### src/rtl/fetch_ctrl_if.sv
// Instruction-memory request/acknowledge port of the fetch stage.
// master: fetch_ctrl drives imem_req/imem_addr; slave: imem returns ack/rdata.
interface fetch_ctrl_if;
    logic        imem_req;
    logic [31:0] imem_addr;
    logic        imem_ack;
    logic [31:0] imem_rdata;

    modport master (
        output imem_req,
        output imem_addr,
        input  imem_ack,
        input  imem_rdata
    );

    modport slave (
        input  imem_req,
        input  imem_addr,
        output imem_ack,
        output imem_rdata
    );
endinterface

### src/rtl/fetch_ctrl.sv
// Fetch-stage sequencer: owns the PC, handshakes with variable-latency imem,
// buffers one instruction for D (f_*), applies D redirects, flags timeouts.
// Ports: clk, reset (sync, active-high), imem (fetch_ctrl_if.master),
// d_stall/d_redirect/d_target from D, f_valid/f_instr/f_pc/f_pcplus8/f_err out.
module fetch_ctrl #(
    parameter logic [31:0] RESET_PC = 32'h0000_3000,
    parameter int          TIMEOUT  = 16,
    parameter int          CNT_W    = 8
) (
    input  logic               clk,
    input  logic               reset,
    fetch_ctrl_if.master       imem,
    input  logic               d_stall,
    input  logic               d_redirect,
    input  logic [31:0]        d_target,
    output logic               f_valid,
    output logic [31:0]        f_instr,
    output logic [31:0]        f_pc,
    output logic [31:0]        f_pcplus8,
    output logic               f_err
);

    typedef enum logic [1:0] {
        S_REQ  = 2'd0,
        S_IDLE = 2'd1,
        S_ERR  = 2'd2
    } state_t;

    state_t           state, state_n;
    logic [31:0]      pc, pc_n;
    logic             pend_valid, pend_valid_n;
    logic [31:0]      pend_target, pend_target_n;
    logic [CNT_W-1:0] wait_cnt, wait_cnt_n;
    logic             f_valid_n;
    logic [31:0]      f_instr_n;
    logic [31:0]      f_pc_n;
    logic             f_err_n;

    // Request side depends on registered state only.
    assign imem.imem_req  = (state == S_REQ);
    assign imem.imem_addr = pc;
    assign f_pcplus8      = f_pc + 32'd8;

    always_comb begin
        state_n       = state;
        pc_n          = pc;
        pend_valid_n  = pend_valid;
        pend_target_n = pend_target;
        wait_cnt_n    = wait_cnt;
        f_valid_n     = f_valid;
        f_instr_n     = f_instr;
        f_pc_n        = f_pc;
        f_err_n       = f_err;
        unique case (state)
            S_REQ: begin
                if (imem.imem_ack) begin
                    f_instr_n    = imem.imem_rdata;
                    f_pc_n       = pc;
                    f_valid_n    = 1'b1;
                    wait_cnt_n   = '0;
                    state_n      = S_IDLE;
                    pend_valid_n = 1'b0;
                    // The instruction just returned is the delay slot;
                    // a redirect seen now or earlier steers the next fetch.
                    if (d_redirect)
                        pc_n = d_target;
                    else if (pend_valid)
                        pc_n = pend_target;
                    else
                        pc_n = pc + 32'd4;
                end else begin
                    wait_cnt_n = wait_cnt + 1'b1;
                    // Address must stay stable until ack, so park it.
                    if (d_redirect) begin
                        pend_valid_n  = 1'b1;
                        pend_target_n = d_target;
                    end
                    if (wait_cnt == CNT_W'(TIMEOUT - 1)) begin
                        state_n = S_ERR;
                        f_err_n = 1'b1;
                    end
                end
            end
            S_IDLE: begin
                // pc not yet requested, so retarget it directly.
                if (d_redirect)
                    pc_n = d_target;
                if (!d_stall) begin
                    f_valid_n = 1'b0;
                    state_n   = S_REQ;
                end
            end
            S_ERR: begin
                f_valid_n = 1'b0;
            end
            default: begin
                state_n = S_ERR;
                f_err_n = 1'b1;
            end
        endcase
    end

    always_ff @(posedge clk) begin
        if (reset) begin
            state       <= S_REQ;
            pc          <= RESET_PC;
            pend_valid  <= 1'b0;
            pend_target <= '0;
            wait_cnt    <= '0;
            f_valid     <= 1'b0;
            f_instr     <= '0;
            f_pc        <= '0;
            f_err       <= 1'b0;
        end else begin
            state       <= state_n;
            pc          <= pc_n;
            pend_valid  <= pend_valid_n;
            pend_target <= pend_target_n;
            wait_cnt    <= wait_cnt_n;
            f_valid     <= f_valid_n;
            f_instr     <= f_instr_n;
            f_pc        <= f_pc_n;
            f_err       <= f_err_n;
        end
    end

endmodule

### src/flat_wrapper.sv
// flat-port wrapper written by rule: the top's interface ports become plain ports
module fetch_ctrl_flat 
#(
    parameter logic [31:0] RESET_PC = 32'h0000_3000,
    parameter int          TIMEOUT  = 16,
    parameter int          CNT_W    = 8
)
  (clk, reset, d_stall, d_redirect, d_target, f_valid, f_instr, f_pc, f_pcplus8, f_err, imem_imem_req, imem_imem_addr, imem_imem_ack, imem_imem_rdata);
  fetch_ctrl_if imem_i ();
  input  logic clk;
  input  logic reset;
  input  logic d_stall;
  input  logic d_redirect;
  input  logic [31:0] d_target;
  output logic f_valid;
  output logic [31:0] f_instr;
  output logic [31:0] f_pc;
  output logic [31:0] f_pcplus8;
  output logic f_err;
  output wire logic [$bits(imem_i.imem_req)-1:0] imem_imem_req;
  output wire logic [$bits(imem_i.imem_addr)-1:0] imem_imem_addr;
  input wire logic [$bits(imem_i.imem_ack)-1:0] imem_imem_ack;
  input wire logic [$bits(imem_i.imem_rdata)-1:0] imem_imem_rdata;
  assign imem_imem_req = imem_i.imem_req;
  assign imem_imem_addr = imem_i.imem_addr;
  assign imem_i.imem_ack = imem_imem_ack;
  assign imem_i.imem_rdata = imem_imem_rdata;
  fetch_ctrl #(.RESET_PC(RESET_PC), .TIMEOUT(TIMEOUT), .CNT_W(CNT_W)) u_core (.clk(clk), .reset(reset), .imem(imem_i), .d_stall(d_stall), .d_redirect(d_redirect), .d_target(d_target), .f_valid(f_valid), .f_instr(f_instr), .f_pc(f_pc), .f_pcplus8(f_pcplus8), .f_err(f_err));
endmodule
### config.mk
export PLATFORM = ihp-sg13g2
export DESIGN_NAME = fetch_ctrl_flat
export DESIGN_NICKNAME = d
export VERILOG_FILES = /design/src/rtl/fetch_ctrl_if.sv /design/src/rtl/fetch_ctrl.sv /design/src/flat_wrapper.sv
export SDC_FILE = /design/constraint.sdc
export NUM_CORES = 1
export LEC_CHECK = 0
export BUFFER_PORTS_ARGS = -buffer_cell sg13g2_buf_2
export CAP_MARGIN = 20
export CORE_UTILIZATION = 30
export DETAILED_ROUTE_END_ITERATION = 12
export GPL_ROUTABILITY_DRIVEN = 0
export HOLD_SLACK_MARGIN = 0.03
export PLACE_DENSITY_LB_ADDON = 0.1
export SLEW_MARGIN = 15
export SYNTH_ARGS = -nofsm -noshare
export SYNTH_HDL_FRONTEND = slang
export SYNTH_SLANG_ARGS = --single-unit
### constraint.sdc
create_clock -name clk -period 1.58 [get_ports clk]
set_input_delay 0.079 -clock clk [delete_from_list [all_inputs] [get_ports clk]]
set_output_delay 0.079 -clock clk [all_outputs]
set_load 0.005 [all_outputs]
# Yosys cells after proc, flatten, opt, wreduce, memory -nomap -nowiden
# Cells that the tools add are included.
[word_totals] elab_cells=54 regBits=141 output_inout_bits=131 in_bits=69
[classes] eq_ne=9 n_bitwise=3 addsub=3 n_mux=18 n_reduce_logical=12
[ops] operator="32-bit two-way mux" n=4
[ops] operator="32-bit one-hot mux with 2 select lines" n=1
[ops] operator="32-bit by 3-bit adder with 32-bit output, second input constant" n=1
[ops] operator="32-bit by 4-bit adder with 32-bit output, second input constant" n=1
[ops] operator="3-bit AND reduction" n=5
[ops] operator="8-bit by 1-bit adder with 8-bit output, second input constant" n=1
[ops] operator="8-bit by 4-bit == test with 1-bit output, second input constant" n=1
[ops] operator="8-bit two-way mux" n=1
[ops] operator="1-bit two-way mux" n=6
[ops] operator="2-bit two-way mux" n=3
[ops] operator="2-bit inequality test, second input constant" n=3
[ops] operator="2-bit one-hot mux with 3 select lines" n=1
[ops] operator="2-bit by 1-bit inequality test with 1-bit output, second input constant" n=2
[ops] operator="2-bit AND reduction" n=2
[ops] operator="2-bit nonzero test" n=2
[ops] operator="3-bit by 1-bit inequality test with 1-bit output, second input constant" n=1
[ops] operator="1-bit inverter" n=3
[ops] operator="1-bit one-hot mux with 3 select lines" n=1
[ops] operator="3-bit nonzero test" n=1
[ops] operator="2-bit by 1-bit == test with 1-bit output, second input constant" n=1
[ops] operator="2-bit == test, second input constant" n=1
[ops] operator="2-bit logical NOT" n=1
[ops] operator="1-bit one-hot mux with 2 select lines" n=1
[ops] operator="2-bit OR reduction" n=1

# Longest topological paths before layout
# Gate-level depths: netlist of the first run.
[logic_depth] depth_word=5 ltp_mapped=9 depth_no_buf=5

# Worst setup path after synthesis of the first run
# OpenSTA, ideal clock, no wires.
[synth_timing] path_type="reg-to-reg" startpoint="register u_core.pc[4], in the netlist u_core.imem.imem_addr[4]" endpoint="register u_core.pc[26], in the netlist u_core.imem.imem_addr[26]" path_stages_with_launch=9 arrival_ns=1.195 path_buffers=3 t_required_ns=1.454 slack_ns=0.259 setup_ns=0.126 synth_period_minus_slack_ns=1.321 path_cell_list="dfrbpq_1 -> buf_8 -> nand4_1 -> buf_2 -> or4_1 -> buf_1 -> nor4_1 -> mux2_1 -> a21oi_1"
[synth_between] elab_chain_cells=5
[synth_rtl] element="start, declared" line_no="fetch_ctrl.sv:30" source="logic [31:0] pc, pc_n;"
[synth_rtl] element="start signal, assigned" line_no="fetch_ctrl.sv:116" source="pc <= pc_n;"
[synth_rtl] element="32-bit by 3-bit adder with 32-bit output" line_no="fetch_ctrl.sv:70" source="pc_n = pc + 32'd4;"
[synth_rtl] element="32-bit two-way mux" line_no="fetch_ctrl.sv:67" source="else if (pend_valid)"
[synth_rtl] element="32-bit two-way mux" line_no="fetch_ctrl.sv:65" source="if (d_redirect)"
[synth_rtl] element="32-bit two-way mux" line_no="fetch_ctrl.sv:56" source="if (imem.imem_ack) begin"
[synth_rtl] element="32-bit one-hot mux with 2 select lines" line_no="fetch_ctrl.sv:54" source="unique case (state)"
# No other way between the ends. The select of a mux whose other input is x is not followed.
# A chain may end at the register's enable or synchronous reset.

# Worst setup path after layout of the first run
[layout_timing] startpoint="register u_core.f_pc[5]" endpoint="output f_pcplus8[24]"
[layout_between] elab_chain_cells=1
[layout_rtl] element="start, declared" line_no="fetch_ctrl.sv:18" source="output logic [31:0] f_pc,"
[layout_rtl] element="start signal, assigned" line_no="fetch_ctrl.sv:122" source="f_pc <= f_pc_n;"
[layout_rtl] element="32-bit by 4-bit adder with 32-bit output" line_no="fetch_ctrl.sv:42" source="assign f_pcplus8 = f_pc + 32'd8;"
[layout_rtl] element="end, declared" line_no="flat_wrapper.sv:18" source="output logic [31:0] f_pcplus8;"
# No other way between the ends.

==> results_dict.tcl, run 1 <==
set metrics [dict create \
    status "finished, violations left" \
    violations "max-fanout violations, negative setup slack" \
    rr_endpoint "u_core.pend_target[26]$_SDFFE_PP0P_" \
    syn_area_mm2 0.0144 \
    ys_ff_latch 141 \
    cts-htree-levels 5 \
    hp-start "d_redirect" \
    final_antenna_net_count 0 \
    num_io_pins 200 \
    skew_ns 0.0173 \
    drv_slew 0 \
    cp.arrival_ns 1.58 \
    gr-total-overflow 0 \
    fin_ws_ns -0.0757 \
    grt_pass1_vias 8491 \
    fmax_mhz 604 \
    finalSetupViolations 9 \
    cts_buffer_depth 3 \
    cts_tree "done" \
    ir_worst_vdd_mv 14.7 \
    metal4_length_um 684 \
    groute.usage.overall 0.0804 \
    clkTransAtPathRegs_ns 0.03 \
    port_buffers 199 \
    max_slew_margin 0.831 \
    grt_max_degree 17 \
    cp-startpoint "u_core.f_pc[5]$_SDFFE_PP0P_" \
    slowest_stage "and4_2" \
    wl_per_cell_um 26.3 \
    startpoint_type "flop" \
    antenna_found_initial 0 \
    synth_warnings 1 \
    cp-end-kind "primary output" \
    max_stage_delay_ns 0.23 \
    clk_latency_ns 0.37 \
    drv_cap 0 \
    rsz0062_at_grt "true" \
    drt_iter0_markers 316 \
    final_cell_area_mm2 0.0205 \
    crit_chain "nand4_1 -> nor3_2 -> buf_8 -> and4_2 -> buf_1 -> nand2_2 -> xnor2_1 -> buf_2" \
    clock-sinks 141 \
    vias_per_cell 5.40 \
    via_count 8133 \
    design.die.area_mm2 0.0645 \
    cts_buffers 49 \
    syn_avg_cell_area_um2 14.7 \
    yosysSeqAreaShare 0.480 \
    core_mm2 0.0471 \
    wl_um 39600 \
    cp.required_ns 1.50 \
    placed_area_mm2 0.0176 \
    drv_fanout 1 \
    initial_core_util 0.306 \
    dpl.hpwl_um 31500 \
    final_cell_mix "nand2_1 (234), buf_2 (217), a21oi_1 (153), tiehi (141)" \
    worst_slew_pin_slew_ns 0.425 \
    fin_total_pwr_uw 10600 \
    first_pass_iters 4 \
    synth_cell_type_count 32 \
    fin_hold_ws_ns 0.132 \
    p_per_area_mw_per_mm2 518 \
    drive_gt1_frac 0.197 \
    setup.worst_path.end "f_pcplus8[24]" \
    die_w_um 254 \
    syn2layout_area_growth_pct 42.4 \
    reg2reg_depth 6 \
    synth_flop_cell "dfrbpq_1" \
    critPathKind "flop to primary output" \
    min-delay-path-class "input port to flop" \
    root_buffer "buf_8" \
    diodes 0 \
    fin_crit_ns 1.66 \
    rows 57 \
    fin_crit_sh 1.05 \
    grt_pass1_wl_um 59700 \
    r2r_slack_ns 0.15 \
    metal2_length_um 19800 \
    power.static_leakage_uw 1.77 \
    nNetsFinal 1565 \
    worstPathMaxFanout 7 \
    wl_metal3_um 19200 \
    syn_inst 977 \
    die_y_um 254 \
    fin_setup_tns_ns -0.401 \
    rr_startpoint "u_core.state[0]$_SDFFE_PP0P_" \
    hold_viol 0 \
    nWellTaps 0 \
    final_common_cell "nand2_1" \
    drc 0 \
]
-- cell usage after synthesis (all sizes together) (10+ instances only) --
library cell    n  share of area
a21oi         153          0.096
a221oi         10          0.010
and2           16          0.010
and3           10         0.0088
buf           105          0.058
dfrbpq        141           0.48
inv            19         0.0072
nand2         240           0.12
nand3          29          0.018
nand4          27          0.020
nor2           35          0.018
nor3           14         0.0098
nor4           13          0.011
o21ai          69          0.043
xnor2          28          0.028
-- how the worst min path moves through the flow --
stage,endpoint,depth (start not counted),slack [ns]
after floorplan,u_core.f_instr[0]$_SDFFE_PP0P_,2,0.18
after global placement,u_core.f_instr[18]$_SDFFE_PP0P_,3,0.25
after detailed placement,u_core.f_instr[18]$_SDFFE_PP0P_,3,0.26
after CTS,u_core.pend_valid$_SDFFE_PP0P_,4,0.12
after global routing,u_core.pend_target[20]$_SDFFE_PP0P_,4,0.14
final,u_core.pend_target[20]$_SDFFE_PP0P_,4,0.13
-- logic make-up after synthesis --
logic type | Yosys count | share of synthesized area
AND/OR/NAND/NOR | 420 | 0.245
AO/OA/AOI/OAI | 247 | 0.162
flip-flops | 141 | 0.480
multiplexers | 8 | 0.0101
buffers and inverters | 124 | 0.0657
XOR/XNOR | 36 | 0.0363
other | 1 | 0.000504
-- report_power, final --
group	internal, uW	switching, uW
clock	3020	1350
combinational	475	589
sequential	5070	98.2
total	8570	2040
-- stage by stage --
stage | worst slack, ns | instances | utilization
3_3_place_gp | 0.0358 | 1361 | 0.374
3_5_place_dp | 0.0916 | 1361 | 0.374
4_1_cts | -0.109 | 1504 | 0.434
6_report | -0.0757 | 1507 | 0.436
2_1_floorplan | 0.259 | 1117 | -
5_1_grt | -0.224 | 1507 | 0.436
-- routing by layer --
layer,part of all wire,GRT usage,vias up
Metal5,0.0012,0,-
Metal3,0.48,0.139,81
Metal2,0.50,0.186,3708
Metal4,0.017,0,6
Metal1,-,-,4338
-- final cells by class --
class / count / area [um2]
clock buffers: 49 / 1500
clock inverters: 13 / 70.8
fillers: 2978 / 26600
inverters: 19 / 103
multi-input cells: 711 / 6580
flip-flops and latches: 141 / 6910
tie cells: 141 / 1020
repair buffers: 433 / 4310
-- worst max-delay path: cells and delay by family (launching register included) --
family | cells | cell delay (ns)
flip-flops | 1 | 0.18
XOR/XNOR | 1 | 0.10
AND/OR/NAND/NOR | 4 | 0.61
buffers and inverters | 3 | 0.30
-- timing repair --
| action | CTS | global route |
|---|---|---|
| setup buffers | 12 | 7 |
| pin swaps | 10 | 10 |
| hold endpoints to repair | 87 | 0 |
| cloned | 0 | 0 |
| endpoints found under the setup margin | 19 | 27 |
| gates resized for setup | 13 | 9 |
| hold buffers | 69 | 0 |
-- state kept, by name, indices dropped and copies added, names as in the netlist --
signal                 flops
u_core.f_pc               32
u_core.pend_valid          1
u_core.state               2
u_core.f_valid             1
u_core.wait_cnt            8
u_core.pend_target        32
u_core.imem.imem_addr     32
u_core.f_err               1
u_core.f_instr            32
Power figures use the tool's default switching activity.
==> inputs of run 2 (changes only) <==
--- a/config.mk
+++ b/config.mk
@@ -11,7 +11,7 @@
 export DETAILED_ROUTE_END_ITERATION = 12
 export GPL_ROUTABILITY_DRIVEN = 0
 export HOLD_SLACK_MARGIN = 0.03
-export PLACE_DENSITY_LB_ADDON = 0.1
+export PLACE_DENSITY_LB_ADDON = 0.08
 export SLEW_MARGIN = 15
 export SYNTH_ARGS = -nofsm -noshare
 export SYNTH_HDL_FRONTEND = slang
==> run 2 against run 1 <==
The run still ends with max-fanout violations, negative setup slack unresolved. Sequential cell count unchanged. Routed wire length increased by 0.17%. Register-to-register slack improved by 0.04 ns. Final area decreased by 0.62%. Global-route usage about the same. Core utilization decreased by 0.27 points. Non-clock buffer count decreased by 11. Setup slack got worse by 0.0016 ns. Via count decreased by 0.58%. Sequential power about the same. Clock skew decreased by 0.011 ns. Power about the same. Critical endpoint is now f_pcplus8[22]. Largest cell class unchanged. Largest power group unchanged.
==> results_dict.tcl, run 2 (synthesis results as in run 1) <==
set metrics [dict create \
    status "finished, violations left" \
    violations "max-fanout violations, negative setup slack" \
    grt_pass1_vias 8551 \
    clock-sinks 141 \
    final_util 0.433 \
    final_antenna_net_count 0 \
    worstPathMaxFanout 5 \
    root_buffer "buf_8" \
    initial_core_util 0.306 \
    metal4_length_um 489 \
    design.die.area_mm2 0.0645 \
    rsz0062_at_grt "true" \
    p_per_area_mw_per_mm2 521 \
    clkTransAtPathRegs_ns 0.03 \
    min-delay-path-class "input port to flop" \
    skew_ns 0.00588 \
    dpl.hpwl_um 31200 \
    wl_metal3_um 19700 \
    rr_startpoint "u_core.imem.imem_addr[24]$_SDFFE_PP0P_" \
    fin_crit_sh 1.05 \
    min_path_cells 3 \
    drv_slew 0 \
    top_layer_used "Metal5" \
    wl_um 39700 \
    cts_buffer_depth 3 \
    r2r_slack_ns 0.19 \
    placed_area_mm2 0.0176 \
    cp.required_ns 1.50 \
    nNetsFinal 1554 \
    drv_fanout 1 \
    drt_iter0_markers 371 \
    power_switching_uw 2050 \
    nWellTaps 0 \
    slowest_stage "dfrbpq_1" \
    groute.usage.overall 0.0808 \
    clk_latency_ns 0.37 \
    final_cell_mix "nand2_1 (234), buf_2 (212), a21oi_1 (153), tiehi (141), dfrbpq_1 (138)" \
    vias_per_cell 5.41 \
    die_y_um 254 \
    drc 0 \
    ir_worst_vdd_mv 18.4 \
    gr-total-overflow 0 \
    die_w_um 254 \
    cp-end-kind "primary output" \
    p_clk_frac 0.414 \
    finalSetupViolations 16 \
    num_io_pins 200 \
    metal2_length_um 19500 \
    numPlacedInstances 1357 \
    grt_pass1_wl_um 59900 \
    fin_crit_ns 1.66 \
    drv_cap 0 \
    final_common_cell "nand2_1" \
    rr_endpoint "u_core.imem.imem_addr[30]$_SDFFE_PP0P_" \
    worst_slew_pin_slew_ns 0.343 \
    p_sw_frac 0.193 \
    power.static_leakage_uw 1.77 \
    wl_per_cell_um 26.5 \
    critPathKind "flop to primary output" \
    core_mm2 0.0471 \
    fmax_mhz 603 \
    port_buffers 199 \
    seq_power_share 0.487 \
    cts_buffers 49 \
    max_slew_margin 0.863 \
    min_to "u_core.pend_target[10]$_SDFFE_PP0P_" \
    hold_viol 0 \
    antenna_found_initial 0 \
    diodes 0 \
    max_stage_delay_ns 0.19 \
    intPower_uw 8570 \
    final_cell_area_mm2 0.0204 \
    startpoint_type "flop" \
    syn2layout_area_growth_pct 41.5 \
    fin_ws_ns -0.0773 \
    crit_chain "nand4_1 -> nor3_2 -> buf_2 -> nand3_1 -> nor3_2 -> xor2_1 -> buf_2" \
    cts-htree-levels 5 \
    drive_gt1_frac 0.193 \
    via_count 8086 \
    reg2reg_depth 5 \
    fin_hold_ws_ns 0.0620 \
    stdcell_count 1496 \
    grt_max_degree 17 \
    cts_tree "done" \
    rows 57 \
    hp-start "reset" \
    cp.arrival_ns 1.58 \
    cp-startpoint "u_core.f_pc[7]$_SDFFE_PP0P_" \
    pwr-share-comb 0.099 \
    first_pass_iters 4 \
]
## run 2: worst max path at each step
stage | end | slack (ns)
detailed placement | u_core.imem.imem_addr[27]$_SDFFE_PP0P_ | 0.14
global route | f_pcplus8[31] | -0.21
CTS | f_pcplus8[26] | -0.13
global placement | u_core.imem.imem_addr[27]$_SDFFE_PP0P_ | 0.12
finish | f_pcplus8[22] | -0.08
floorplan | u_core.imem.imem_addr[26]$_SDFFE_PP0P_ | 0.26
## run 2: worst max-delay path: cells and delay by family, from the launching register on
kind	cells	cell delay, ns
xor gates and xnor gates	1	0.13
and+or+nand+nor	4	0.63
buffers and inverters	2	0.26
DFF	1	0.19
## run 2: area by class of cell
type	instances	area [um2]
tie	141	1020
inverter	19	103
multi-input combinational	711	6570
sequential	141	6910
timing repair buffer	422	4180
clock inverter	13	70.8
fill	3004	26700
clock buffer	49	1500
## run 2: power groups by stage
stage	Sequential (uW)	Combinational, uW	Clock, uW
2_1_floorplan	5180	508	0
3_3_place_gp	5210	957	0
3_5_place_dp	5220	952	0
4_1_cts	5180	1060	4480
5_1_grt	5190	1180	4660
6_report	5170	1050	4390
## run 2: stage by stage
step | TNS, ns | power [uW] | setup slack [ns]
global route | -2.91 | 11000 | -0.208
floorplan | 0 | 5690 | 0.259
finish | -0.837 | 10600 | -0.0773
detailed placement | 0 | 6170 | 0.145
global placement | 0 | 6170 | 0.115
CTS | -1.40 | 10700 | -0.129
## run 2: repair_timing
action	4_1_cts	5_1_grt
resized for setup	10	9
setup buffers	8	3
hold endpoints to repair	86	0
hold buffers	67	0
setup endpoints to repair	16	20
gates cloned	0	0
pin swaps	10	3
## run 2: metal layers
metal | up-vias | global-route usage
Metal1 | 4316 | -
Metal2 | 3689 | 0.183
Metal3 | 79 | 0.143
Metal4 | 2 | 0.000604
Metal5 | - | 0
==> inputs of run 3 (changes only) <==
--- a/config.mk
+++ b/config.mk
@@ -7,7 +7,7 @@
 export LEC_CHECK = 0
 export BUFFER_PORTS_ARGS = -buffer_cell sg13g2_buf_2
 export CAP_MARGIN = 20
-export CORE_UTILIZATION = 30
+export CORE_UTILIZATION = 45
 export DETAILED_ROUTE_END_ITERATION = 12
 export GPL_ROUTABILITY_DRIVEN = 0
 export HOLD_SLACK_MARGIN = 0.03
==> run 3 against run 2 <==
The flow still finishes with violations (max-fanout violations, negative setup slack). Sequential cell count is the same. Cell count is 0.13% higher. Clock skew is 0.00053 ns lower. Critical path depth increased by 1. Die area decreased by 29%. First-iteration DRC count is 5.4% higher. Routed wire length down 8.1%. Via count increased by 1.3%. Global-route usage up 2.5 points. Critical endpoint is now f_pcplus8[21]. Highest routed layer is now Metal4.
==> results_dict.tcl, run 3 (synthesis results as in run 1) <==
set metrics [dict create \
    status "finished, violations left" \
    violations "max-fanout violations, negative setup slack" \
    clock-sinks 141 \
    gr-total-overflow 0 \
    power.static_leakage_uw 0.801 \
    startpoint_type "flop" \
    drc 0 \
    clk_latency_ns 0.37 \
    seq_power_share 0.490 \
    fin_setup_tns_ns -0.559 \
    nNetsFinal 1556 \
    fin_total_pwr_uw 10600 \
    metal3_usage 0.184 \
    worstPathMaxFanout 4 \
    die_w_um 214 \
    clkTransAtPathRegs_ns 0.02 \
    fmax_mhz 592 \
    diodes 0 \
    drive_gt1_frac 0.204 \
    grt_pass1_wl_um 56300 \
    grtUsagemetal4 0.00280 \
    multi_input_area_mm2 0.00658 \
    fin_crit_ns 1.69 \
    wl_per_cell_um 24.4 \
    rsz0062_at_grt "true" \
    wl_um 36500 \
    design.die.area_mm2 0.0457 \
    skew_ns 0.00535 \
    fillCellCount 1565 \
    cp-end-kind "primary output" \
    intPower_uw 8560 \
    slowest_stage "dfrbpq_2" \
    fin_crit_sh 1.07 \
    drv_slew 0 \
    die_y_um 214 \
    first_pass_iters 4 \
    nWellTaps 0 \
    cts-htree-levels 5 \
    drt_iter0_markers 391 \
    cp.required_ns 1.50 \
    core_mm2 0.0310 \
    dpl.hpwl_um 28000 \
    drv_fanout 1 \
    port_buffers 199 \
    p_clk_frac 0.413 \
    cts_buffer_depth 3 \
    finalSetupViolations 12 \
    power_switching_uw 2000 \
    grt.busiest_layer "Metal2" \
    path_common_cell "buf_2" \
    p_sw_frac 0.189 \
    final_cell_mix "nand2_1 (233), buf_2 (222), a21oi_1 (153), tiehi (141), dfrbpq_1 (135)" \
    drv_cap 0 \
    cp.arrival_ns 1.61 \
    cts_tree "done" \
    rows 46 \
    critPathKind "flop to primary output" \
    p_per_area_mw_per_mm2 517 \
    final_antenna_net_count 0 \
    syn2layout_area_growth_pct 41.8 \
    rr_startpoint "u_core.imem.imem_addr[27]$_SDFFE_PP0P_" \
    cts_buffers 49 \
    hold_viol 0 \
    ir_worst_vdd_mv 18.6 \
    antenna_found_initial 0 \
    groute.usage.overall 0.105 \
    num_io_pins 200 \
    root_buffer "buf_8" \
    max_stage_delay_ns 0.20 \
    min-delay-path-class "input port to flop" \
    fin_ws_ns -0.109 \
    grt_max_degree 17 \
    vias_per_cell 5.47 \
    via_count 8195 \
    initial_core_util 0.464 \
    grt_pass1_vias 8589 \
    max_slew_margin 0.871 \
    cp-startpoint "u_core.f_pc[8]$_SDFFE_PP0P_" \
    crit_chain "nand4_1 -> nor3_2 -> buf_2 -> nand3_1 -> buf_1 -> nor2_2 -> xnor2_1 -> buf_2" \
    grtUsagemetal2 0.239 \
    hp-start "d_redirect" \
    regArea_mm2 0.00692 \
    pwr-share-comb 0.097 \
    worst_slew_pin_slew_ns 0.323 \
    final_common_cell "nand2_1" \
]
[run 3: through the flow]
step	worst slack, ns	cells	instance area, um2	util	hold slack [ns]
floorplan	0.259	1117	15400	-	0.185
global placement	0.127	1348	17500	0.564	0.251
detailed placement	0.159	1348	17500	0.564	0.257
CTS	-0.0873	1491	20300	0.655	0.0357
global route	-0.229	1498	20400	0.657	0.0582
finish	-0.109	1498	20400	0.657	0.0586
[run 3: per-layer routing]
| metal | routed length, um | vias to the layer above |
|---|---|---|
| Metal3 | 18000 | 153 |
| Metal1 | - | 4315 |
| Metal4 | 920 | 0 |
| Metal2 | 17600 | 3727 |
| Metal5 | 0 | - |
[run 3: final cells by class]
class	instances	share of cell area
Sequential cell	141	0.339
Multi-Input combinational cell	711	0.322
Inverter	19	0.00507
Clock buffer	49	0.0737
Timing Repair Buffer	424	0.206
Tie cell	141	0.0501
Clock inverter	13	0.00347
[run 3: final timing paths]
kind | to | slack, ns | cells past startpoint
hold reg to reg | u_core.pend_target[15]$_SDFFE_PP0P_ | 0.29 | 2
setup / recovery | f_pcplus8[21] | -0.11 | 8
hold / removal | u_core.imem.imem_addr[22]$_SDFFE_PP0P_ | 0.06 | 4
setup reg to reg | u_core.imem.imem_addr[30]$_SDFFE_PP0P_ | 0.14 | 5
[run 3: power by group through the flow]
stage	Sequential [uW]	Clock, uW	Combinational (uW)
3_3_place_gp	5210	0	903
6_report	5170	4360	1030
2_1_floorplan	5180	0	508
5_1_grt	5190	4570	1140
4_1_cts	5180	4390	1020
3_5_place_dp	5210	0	909
[run 3: timing repair]
item                                    CTS  global route
hold endpoints to repair                 89             0
endpoints found under the setup margin   17            23
resized for setup                        10            13
hold buffers                             68             0
pin swaps                                 9             8
setup buffers                            13            11
[run 3: worst max-delay path, delay by kind of cell, from the launching register on]
family,cells,cell delay (ns)
and+or+nand+nor,4,0.58
xor gates and xnor gates,1,0.10
buffers and inverters,3,0.37
DFF,1,0.20
